## config.mk

```make
export PLATFORM = ihp-sg13g2
export DESIGN_NAME = tff_count_ctrl
export DESIGN_NICKNAME = d
export VERILOG_FILES = /design/src/rtl/tff_ctrl_pkg.sv /design/src/rtl/tff.sv /design/src/rtl/tff_count_ctrl.sv
export SDC_FILE = /design/constraint.sdc
export NUM_CORES = 1
export LEC_CHECK = 0
export BUFFER_PORTS_ARGS = -buffer_cell sg13g2_buf_2
export CORE_AREA = 18 18 81 84
export DETAILED_ROUTE_END_ITERATION = 16
export DIE_AREA = 0 0 99 102
export PLACE_DENSITY = 0.55
export SETUP_SLACK_MARGIN = 0.4
export SYNTH_ARGS = -nofsm -noshare
export SYNTH_HDL_FRONTEND = slang
export SYNTH_SLANG_ARGS = --single-unit
```

## constraint.sdc

```tcl
create_clock -name clk -period 1.8 [get_ports clk]
set_input_delay 0.09 -clock clk [delete_from_list [all_inputs] [get_ports clk]]
set_output_delay 0.09 -clock clk [all_outputs]
set_load 0.01 [all_outputs]
```

## src/rtl/tff_ctrl_pkg.sv

```systemverilog
// Shared definitions for the T flip-flop count controller.
//   DEFAULT_WIDTH : default number of flip-flops in the bank
//   ctrl_state_e  : controller state encoding
package tff_ctrl_pkg;

  localparam int DEFAULT_WIDTH = 4;

  typedef enum logic [1:0] {
    ST_IDLE  = 2'd0,
    ST_CLEAR = 2'd1,
    ST_RUN   = 2'd2,
    ST_DONE  = 2'd3
  } ctrl_state_e;

endpackage

```

## src/rtl/tff.sv

```systemverilog
// Single T flip-flop cell with synchronous active-high reset.
//   t    : toggle enable
//   clk  : clock, rising edge
//   rst  : synchronous reset, clears q
//   q    : flip-flop output
//   qbar : inverted output
module tff (
  input  logic t,
  input  logic clk,
  input  logic rst,
  output logic q,
  output logic qbar
);

  always_ff @(posedge clk) begin
    if (rst) begin
      q <= 1'b0;
    end else if (t) begin
      q <= ~q;
    end
  end

  assign qbar = ~q;

endmodule

```

## src/rtl/tff_count_ctrl.sv

```systemverilog
// Sequences a bank of T flip-flops as an up/down counter that runs from a
// cleared start value (0 for up, all-ones for down) to a latched limit.
// The bank is never loaded: every change of count comes from its t inputs.
//   clk   : clock, rising edge
//   rst   : synchronous active-high reset
//   start : begin a run (honoured only in IDLE)
//   dir   : 0 = count up, 1 = count down (latched on accepted start)
//   limit : terminal count (latched on accepted start)
//   pause : hold count while running
//   abort : end a run without done (CLEAR or RUN only)
//   count : flip-flop bank outputs
//   busy  : high in CLEAR or RUN
//   done  : one-cycle completion pulse
module tff_count_ctrl
  import tff_ctrl_pkg::*;
#(
  parameter int WIDTH = DEFAULT_WIDTH
) (
  input  logic             clk,
  input  logic             rst,
  input  logic             start,
  input  logic             dir,
  input  logic [WIDTH-1:0] limit,
  input  logic             pause,
  input  logic             abort,
  output logic [WIDTH-1:0] count,
  output logic             busy,
  output logic             done
);

  ctrl_state_e      state_reg;
  ctrl_state_e      state_next;
  logic [WIDTH-1:0] limit_reg;
  logic             dir_reg;
  logic [WIDTH-1:0] t_vec;
  logic [WIDTH-1:0] up_mask;
  logic [WIDTH-1:0] down_mask;
  logic [WIDTH-1:0] qbar_unused;
  logic             at_limit;

  // Flip-flop bank
  genvar gi;
  generate
    for (gi = 0; gi < WIDTH; gi++) begin : g_bank
      tff u_tff (
        .t    (t_vec[gi]),
        .clk  (clk),
        .rst  (rst),
        .q    (count[gi]),
        .qbar (qbar_unused[gi])
      );
    end
  endgenerate

  // Ripple toggle masks: bit i toggles when every lower bit is 1 (up)
  // or every lower bit is 0 (down), giving an exact +/-1 step.
  assign up_mask[0]   = 1'b1;
  assign down_mask[0] = 1'b1;
  generate
    for (gi = 1; gi < WIDTH; gi++) begin : g_mask
      assign up_mask[gi]   = &count[gi-1:0];
      assign down_mask[gi] = &(~count[gi-1:0]);
    end
  endgenerate

  assign at_limit = (count == limit_reg);

  // State register and run parameter latches
  always_ff @(posedge clk) begin
    if (rst) begin
      state_reg <= ST_IDLE;
      limit_reg <= '0;
      dir_reg   <= 1'b0;
    end else begin
      state_reg <= state_next;
      if (state_reg == ST_IDLE && start) begin
        limit_reg <= limit;
        dir_reg   <= dir;
      end
    end
  end

  // Next-state logic; abort outranks the limit check, which outranks pause
  always_comb begin
    state_next = state_reg;
    case (state_reg)
      ST_IDLE: begin
        if (start) state_next = ST_CLEAR;
      end
      ST_CLEAR: begin
        state_next = abort ? ST_IDLE : ST_RUN;
      end
      ST_RUN: begin
        if (abort)         state_next = ST_IDLE;
        else if (at_limit) state_next = ST_DONE;
        else               state_next = ST_RUN;
      end
      ST_DONE: begin
        state_next = ST_IDLE;
      end
      default: begin
        state_next = ST_IDLE;
      end
    endcase
  end

  // Output logic: toggle vector plus status flags from registered state
  always_comb begin
    t_vec = '0;
    busy  = 1'b0;
    done  = 1'b0;
    case (state_reg)
      ST_CLEAR: begin
        busy = 1'b1;
        // Toggling the 1 bits clears the bank; toggling the 0 bits sets it.
        if (!abort) t_vec = dir_reg ? ~count : count;
      end
      ST_RUN: begin
        busy = 1'b1;
        if (!abort && !at_limit && !pause) begin
          t_vec = dir_reg ? down_mask : up_mask;
        end
      end
      ST_DONE: begin
        done = 1'b1;
      end
      default: begin
        t_vec = '0;
      end
    endcase
  end

endmodule

```

## ihp-sg13g2_excerpts/config.mk

```make
# Excerpt of ihp-sg13g2/config.mk
# The design's config.mk overrides what is set with ?=.
export DONT_USE_CELLS += \
sg13g2_lgcp_1 \
sg13g2_sighold \
sg13g2_slgcp_1 \
sg13g2_dfrbp_2
export CORE_MARGIN ?= 17.5
export PLACE_DENSITY ?= 0.65
export MIN_ROUTING_LAYER    ?= Metal2
export MAX_ROUTING_LAYER    ?= Metal5
```

## ihp-sg13g2_excerpts/tech.lef

```lef
# Excerpt of ihp-sg13g2/lef/sg13g2_tech.lef
LAYER Metal2
  TYPE ROUTING ;
  DIRECTION VERTICAL ;
  PITCH 0.48 ;
  WIDTH 0.20 ;
END Metal2
LAYER Metal3
  TYPE ROUTING ;
  DIRECTION HORIZONTAL ;
  PITCH 0.42 ;
  WIDTH 0.20 ;
END Metal3
LAYER Metal4
  TYPE ROUTING ;
  DIRECTION VERTICAL ;
  PITCH 0.48 ;
  WIDTH 0.20 ;
END Metal4
LAYER Metal5
  TYPE ROUTING ;
  DIRECTION HORIZONTAL ;
  PITCH 0.42 ;
  WIDTH 0.20 ;
END Metal5
# Excerpt of ihp-sg13g2/lef/sg13g2_stdcell.lef
SITE CoreSite
  CLASS CORE ;
  SIZE 0.48 BY 3.78 ;
END CoreSite
```

## ihp-sg13g2_excerpts/setRC.tcl

```tcl
# Excerpt of ihp-sg13g2/setRC.tcl
# Resistance in kohm and capacitance in pF, per um of wire. Final timing uses extracted values instead.
set_layer_rc -layer Metal2 -resistance 2.53519E-03 -capacitance 1.69121E-04
set_layer_rc -layer Metal3 -resistance 1.54329E-03 -capacitance 1.82832E-04
set_layer_rc -layer Metal4 -resistance 6.31424E-04 -capacitance 1.66454E-04
set_layer_rc -layer Metal5 -resistance 6.84051E-04 -capacitance 8.57431E-05
set_wire_rc -signal -resistance 2.07259E-03 -capacitance 1.73072E-04
set_wire_rc -clock -resistance 2.48603E-03 -capacitance 1.44812E-04
```

## ihp-sg13g2_excerpts/cells.lib

```liberty
/* An excerpt, not the whole library; the values are those that the flow read. Cells: for some kinds
   of gate, the type with the most instances after synthesis. It also covers part of the worst setup
   path after layout. Some of that path's arcs have their delay table, with only the index points
   near the path's slews and loads. Of an arc's conditions, only those that set its delay on the
   path are kept. Further tables are examples, with their first few index points only. Other cells,
   attributes and tables are omitted. */
/* ihp-sg13g2/lib/sg13g2_stdcell_typ_1p20V_25C.lib */
library (sg13g2_stdcell_typ_1p20V_25C) {
  delay_model : table_lookup;
  capacitive_load_unit (1,pf);
  leakage_power_unit : "1pW";
  time_unit : "1ns";
  voltage_unit : "1V";
  nom_temperature : 25;
  nom_voltage : 1.2;
  operating_conditions (sg13g2_stdcell_typ_1p20V_25C) {
    process : 1;
    temperature : 25;
    voltage : 1.2;
  }
  power_lut_template (POWER_7x7ds1) {
    variable_1 : input_transition_time;
    variable_2 : total_output_net_capacitance;
  }
  lu_table_template (TIMING_DELAY_7x7ds1) {
    variable_1 : input_net_transition;
    variable_2 : total_output_net_capacitance;
  }
  power_lut_template (passive_POWER_7x1ds1) {
    variable_1 : input_transition_time;
  }
  cell (sg13g2_a21oi_1) {
    area : 9.072;
    cell_leakage_power : 114.477;
    pin (Y) {
      direction : "output";
      function : "!((A1*A2)+B1)";
    }
    pin (A1) {
      direction : "input";
      capacitance : 0.00301392;
    }
    pin (A2) {
      direction : "input";
      capacitance : 0.00304949;
    }
    pin (B1) {
      direction : "input";
      capacitance : 0.00287829;
    }
  }
  cell (sg13g2_a221oi_1) {
    area : 14.5152;
    pin (Y) {
      direction : "output";
      function : "!((A1*A2)+(B1*B2)+C1)";
      timing () {
        related_pin : "A2";
        timing_sense : negative_unate;
        timing_type : combinational;
        when : "(A1 * B1 * !B2 * !C1)";
        cell_rise (TIMING_DELAY_7x7ds1) {
          index_1 ("0.0186, 0.0966, 0.174");
          index_2 ("0.001, 0.0234");
          values ( \
            "0.118621, 0.318279", \
            "0.148888, 0.349803", \
            "0.16945, 0.373222" \
          );
        }
      }
    }
    pin (A1) {
      direction : "input";
      capacitance : 0.00296655;
    }
    pin (A2) {
      direction : "input";
      capacitance : 0.00300247;
    }
    pin (B1) {
      direction : "input";
      capacitance : 0.00292453;
    }
    pin (B2) {
      direction : "input";
      capacitance : 0.00302059;
    }
    pin (C1) {
      direction : "input";
      capacitance : 0.0028559;
    }
  }
  cell (sg13g2_buf_1) {
    area : 7.2576;
    cell_leakage_power : 110.317;
    pin (X) {
      direction : "output";
      function : "A";
    }
    pin (A) {
      direction : "input";
      capacitance : 0.00226339;
    }
  }
  cell (sg13g2_dfrbpq_1) {
    area : 48.9888;
    cell_leakage_power : 510.516;
    pin (Q) {
      direction : "output";
      function : "IQ";
      timing () {
        related_pin : "CLK";
        timing_sense : non_unate;
        timing_type : rising_edge;
        cell_rise (TIMING_DELAY_7x7ds1) {
          index_1 ("0.0186, 0.0966");
          index_2 ("0.0234, 0.039");
          values ( \
            "0.221556, 0.264872", \
            "0.259702, 0.303134" \
          );
        }
      }
    }
    pin (CLK) {
      direction : "input";
      capacitance : 0.00276968;
      internal_power () {
        rise_power (passive_POWER_7x1ds1) {
          index_1 ("0.0186, 0.0966, 0.174");
          values ( \
            "0.0110468, 0.0106605, 0.0106869" \
          );
        }
      }
    }
    pin (D) {
      direction : "input";
      capacitance : 0.00141962;
    }
    pin (RESET_B) {
      direction : "input";
      capacitance : 0.00508666;
    }
    ff (IQ,IQN) {
      clear : "RESET_B'";
      clocked_on : "CLK";
      next_state : "D";
    }
  }
  cell (sg13g2_nand2_1) {
    area : 7.2576;
    pin (Y) {
      direction : "output";
      function : "!(A*B)";
      timing () {
        related_pin : "B";
        timing_sense : negative_unate;
        timing_type : combinational;
        cell_fall (TIMING_DELAY_7x7ds1) {
          index_1 ("0.0186, 0.0966, 0.174");
          index_2 ("0.001, 0.0234");
          values ( \
            "0.0350609, 0.128175", \
            "0.0596944, 0.16506", \
            "0.0739712, 0.196359" \
          );
        }
      }
    }
    pin (A) {
      direction : "input";
      capacitance : 0.00288593;
    }
    pin (B) {
      direction : "input";
      capacitance : 0.00297812;
    }
  }
  cell (sg13g2_nand2b_1) {
    area : 9.072;
    cell_leakage_power : 128.618;
    pin (Y) {
      direction : "output";
      function : "!(!A_N*B)";
      internal_power () {
        related_pin : "B";
        rise_power (POWER_7x7ds1) {
          index_1 ("0.0186, 0.0966");
          index_2 ("0.001, 0.0234, 0.039");
          values ( \
            "0.00203708, 0.00218975, 0.00216363", \
            "0.00189283, 0.00205823, 0.00208232" \
          );
        }
      }
    }
    pin (A_N) {
      direction : "input";
      capacitance : 0.00224218;
    }
    pin (B) {
      direction : "input";
      capacitance : 0.00302537;
    }
  }
  cell (sg13g2_nor2_1) {
    area : 7.2576;
    cell_leakage_power : 82.9235;
    pin (Y) {
      direction : "output";
      function : "!(A+B)";
    }
    pin (A) {
      direction : "input";
      capacitance : 0.00304068;
    }
    pin (B) {
      direction : "input";
      capacitance : 0.00291906;
    }
  }
  cell (sg13g2_nor4_2) {
    area : 21.7728;
    pin (Y) {
      direction : "output";
      function : "!(A+B+C+D)";
      timing () {
        related_pin : "B";
        timing_sense : negative_unate;
        timing_type : combinational;
        cell_rise (TIMING_DELAY_7x7ds1) {
          index_1 ("0.0186, 0.0966, 0.174");
          index_2 ("0.001, 0.0468, 0.078");
          values ( \
            "0.106402, 0.381209, 0.565723", \
            "0.131772, 0.407908, 0.592791", \
            "0.148284, 0.429142, 0.614416" \
          );
        }
      }
    }
    pin (A) {
      direction : "input";
      capacitance : 0.00575888;
    }
    pin (B) {
      direction : "input";
      capacitance : 0.00571716;
    }
    pin (C) {
      direction : "input";
      capacitance : 0.00567206;
    }
    pin (D) {
      direction : "input";
      capacitance : 0.00553397;
    }
  }
  cell (sg13g2_or3_1) {
    area : 12.7008;
    pin (X) {
      direction : "output";
      function : "(A+B+C)";
      timing () {
        related_pin : "B";
        timing_sense : positive_unate;
        timing_type : combinational;
        cell_rise (TIMING_DELAY_7x7ds1) {
          index_1 ("0.174, 0.3294, 0.6408");
          index_2 ("0.001, 0.0234");
          values ( \
            "0.126526, 0.195142", \
            "0.163857, 0.234807", \
            "0.215214, 0.293916" \
          );
        }
      }
    }
    pin (A) {
      direction : "input";
      capacitance : 0.00259423;
    }
    pin (B) {
      direction : "input";
      capacitance : 0.00252763;
    }
    pin (C) {
      direction : "input";
      capacitance : 0.00240308;
    }
  }
  cell (sg13g2_xor2_1) {
    area : 14.5152;
    pin (X) {
      direction : "output";
      function : "(A^B)";
      timing () {
        related_pin : "B";
        timing_sense : non_unate;
        timing_type : combinational;
        cell_fall (TIMING_DELAY_7x7ds1) {
          index_1 ("0.0966, 0.174");
          index_2 ("0.001, 0.0234");
          values ( \
            "0.0684126, 0.17613", \
            "0.0867431, 0.213214" \
          );
        }
      }
    }
    pin (A) {
      direction : "input";
      capacitance : 0.00574527;
    }
    pin (B) {
      direction : "input";
      capacitance : 0.00513561;
    }
  }
}
```

* Cells and area after synthesis, for the excerpt's cell types
** Cells by type
- dfrbpq_1 :: number 11, area 538.9 sq um
- nand2b_1 :: number 10, area 90.7 sq um
- nor2_1 :: number 9, area 65.3 sq um
- nand2_1 :: number 8, area 58.1 sq um
- a21oi_1 :: number 7, area 63.5 sq um
- buf_1 :: number 5, area 36.3 sq um
- xor2_1 :: number 4, area 58.1 sq um
- a221oi_1 :: number 3, area 43.5 sq um
- or3_1 :: number 3, area 38.1 sq um
- nor4_2 :: number 1, area 21.8 sq um
- other types (19) :: number 35, area 428.2 sq um
- total :: number 96, area 1442.4 sq um

* Slew, load and delay along the final worst setup path
Loads are pin plus wire capacitance. Wire resistance can move a delay away from a plain table lookup.
** Launch
- Path type :: reg2reg
- Clock arrival at the launching flip-flop :: 0.1598 ns
** Arc by arc
- dfrbpq_1 :: arc CLK to Q, edges rise to rise, wire delay to the input 0.0000 ns, slew at the input 0.0606 ns, fanout 6, output load 0.0287 pF, arc delay 0.2566 ns
- xor2_1 :: arc B to X, edges rise to fall, wire delay to the input 0.0004 ns, slew at the input 0.1221 ns, fanout 3, output load 0.0144 pF, arc delay 0.1427 ns
- nor4_2 :: arc B to Y, edges fall to rise, wire delay to the input 0.0001 ns, slew at the input 0.1129 ns, fanout 4, output load 0.0199 pF, arc delay 0.2493 ns
- or3_1 :: arc B to X, edges rise to rise, wire delay to the input 0.0002 ns, slew at the input 0.2236 ns, fanout 2, output load 0.0085 pF, arc delay 0.1615 ns
- nand2_1 :: arc B to Y, edges rise to fall, wire delay to the input 0.0001 ns, slew at the input 0.0489 ns, fanout 1, output load 0.0035 pF, arc delay 0.0557 ns
- a221oi_1 :: arc A2 to Y, edges fall to rise, wire delay to the input 0.0000 ns, slew at the input 0.0379 ns, fanout 1, output load 0.0023 pF, arc delay 0.1378 ns
** At the end point
- Arrival :: 1.1642 ns
- Required time :: 1.8272 ns
- Path slack :: 0.6630 ns

==> out/qor.csv <==
metric,value,unit
status,completed,
tightest_slew,295.8,ps
avgSynthCellArea,15.03,µm²
n_tap_cell,0,
synth_xor_area_share,4.025,%
rsz0062_at_grt,false,
cts_htree_levels,1,
crit_chain,"xor2_1, nor4_2, or3_1, nand2_1, a221oi_1",
clk_pin_slew,70,ps
hold_buffers,0,
critPathBufInv,0,
total_power,0.0005105,W
final_cell_mix,"buf_2 (18), dfrbpq_1 (11), tiehi (11)",
wl_metal2,1.310,mm
hp-class,primary input to flop,
finalCritPeriodShare,63.17,%
wl_per_cell,19.52,µm
n_antenna_cell,0,
grt_overflow_total,0,
place_area,1535,µm²
finalSetupTns,0,ps
drv_fanout,0,
ctsRootBufferMaster,buf_2,
synth_compound_area_share,11.57,%
period_needed,1137,ps
crit_path_max_fanout,6,
yosys.area_share.simple,33.21,%
grt_start_max_net_pins,9,
powerDensity,325.6,nW/µm²
hpwl,1.919,mm
yosys-mux-area-fraction,1.258,%
via_count,655,
dieArea,10100,µm²
ant_nets,0,
drtIter0Drc,51,
drc,0,
routabilityCongestion,0.4605,
p_leak,155.5,nW
critPathKind,flop to flop,
cts_setup_buffers,0,
skew,7.954,ps
wl_metal3,1.025,mm
cts_buffer_depth,2,
clock.fmax,879.5,MHz
core_area,4010,µm²
ys_seq_area_share,37.36,%
area_growth,8.679,%
cp_slowest_stage_delay,260,ps
ys_types,29,
first_pass_iters,4,
antenna_found_initial,0,
crit_path_end_kind,flop,
design.portCount,16,
synth_cells,96,
startpoint_type,flop,
yosysWarnings,1,
initial_core_util,35.97,%
grt_pass1_wl,3.996,mm
report.final.hold_viol_count,0,
portBuffers,15,
required,1830,ps
num_rows,17,
cts_tree,built,
max_cap_violations,0,
vias_per_cell,5.413,
rrSetupSlack,660,ps
grt_pass1_vias,698,
wirelength,2.362,mm
maxSlewHeadroom,88.20,%
final_common_cell,buf_2,
drive_above_1_share,17.36,%
cp_top_family,simple AND/OR/NAND/NOR gates,
die_w,99,µm
ys_ff_latch,11,
drv_slew,0,
finalSetupViolations,0,
final_core_util,39.10,%
topRoutingLayerUsed,Metal4,
ir_worst_vdd,0.001568,V
grt_usage,3.650,%
clock_latency,170,ps
fin_area,1568,µm²
dieHeight,102,µm
hold_ws,75.17,ps
cp_slowest_cell,dfrbpq_1,
wl_metal4,26,µm
finalNetCount,132,
arrival,1160,ps
syn_area,1442,µm²
post_cts_resized,0,
cts.sink_count,11,
cts_made_buffers,3,
synth_comb_area_leader,simple AND/OR/NAND/NOR gates,
worst paths after layout:
check | from | endpoint | depth (start not counted)
setup / recovery | g_bank[2].u_tff.q$_SDFFE_PP0P_ | g_bank[3].u_tff.q$_SDFFE_PP0P_ | 5
hold / removal | rst | limit_reg[1]$_SDFFE_PP0P_ | 2
setup reg to reg | g_bank[2].u_tff.q$_SDFFE_PP0P_ | g_bank[3].u_tff.q$_SDFFE_PP0P_ | 5
hold reg to reg | limit_reg[3]$_SDFFE_PP0P_ | limit_reg[3]$_SDFFE_PP0P_ | 2
final cells by class:
type                       count  area [µm²]
fill                         266        2442
multi-input combinational     71       722.1
sequential                    11       538.9
timing repair buffer          20       172.4
tie                           11       79.83
clock buffer                   3       27.22
inverter                       4       21.77
clock inverter                 1       5.443
synthesized netlist by cell type:
cell type | number | area share [%]
nand3b_1 | 2 | 1.8
buf_16 | 1 | 3.1
or4_1 | 1 | 1.0
nor2_1 | 9 | 4.5
buf_8 | 3 | 4.9
a22oi_1 | 1 | 0.75
tiehi | 1 | 0.50
nand2b_1 | 10 | 6.3
and2_2 | 1 | 0.75
nor4_1 | 2 | 1.5
xor2_1 | 4 | 4.0
o21ai_1 | 4 | 2.5
and2_1 | 3 | 1.9
a21o_1 | 1 | 0.88
mux2_1 | 1 | 1.3
or2_1 | 2 | 1.3
inv_1 | 4 | 1.5
a21oi_1 | 7 | 4.4
nor4_2 | 1 | 1.5
nand2b_2 | 1 | 1.0
a221oi_1 | 3 | 3.0
nor3_1 | 2 | 1.3
buf_1 | 5 | 2.5
and3_1 | 2 | 1.8
dfrbpq_1 | 11 | 37
nor2b_1 | 2 | 1.3
or3_1 | 3 | 2.6
nand4_1 | 1 | 0.75
nand2_1 | 8 | 4.0
where the power goes:
| group | internal [W] | total, W | switching, W |
|---|---|---|---|
| clock network | 0.0000350 | 0.0000873 | 0.0000521 |
| registers | 0.000342 | 0.000349 | 0.00000695 |
| logic | 0.0000358 | 0.0000740 | 0.0000382 |
| total | 0.000413 | 0.000510 | 0.0000972 |
cells by family (layout without fill, tap and decap cells):
group	Yosys count	after routing
AND/OR/NAND/NOR	50	50
XOR/XNOR	4	4
flip-flops	11	11
other	1	11
multiplexers	1	1
AO/OA/AOI/OAI	16	16
buffers and inverters	13	28
routing by layer:
| layer | up-vias | GRT usage [%] |
|---|---|---|
| Metal3 | 8 | 5.500 |
| Metal5 | - | 0 |
| Metal4 | 0 | 0 |
| Metal1 | 371 | - |
| Metal2 | 276 | 9.497 |
stage by stage:
step                std cells  worst slack (ps)
detailed placement        117             679.1
global route              121             540.7
finish                    121             663.0
CTS                       121             656.8
floorplan                 106             783.9
global placement          117             692.2
(Power assumes the default switching activity.)
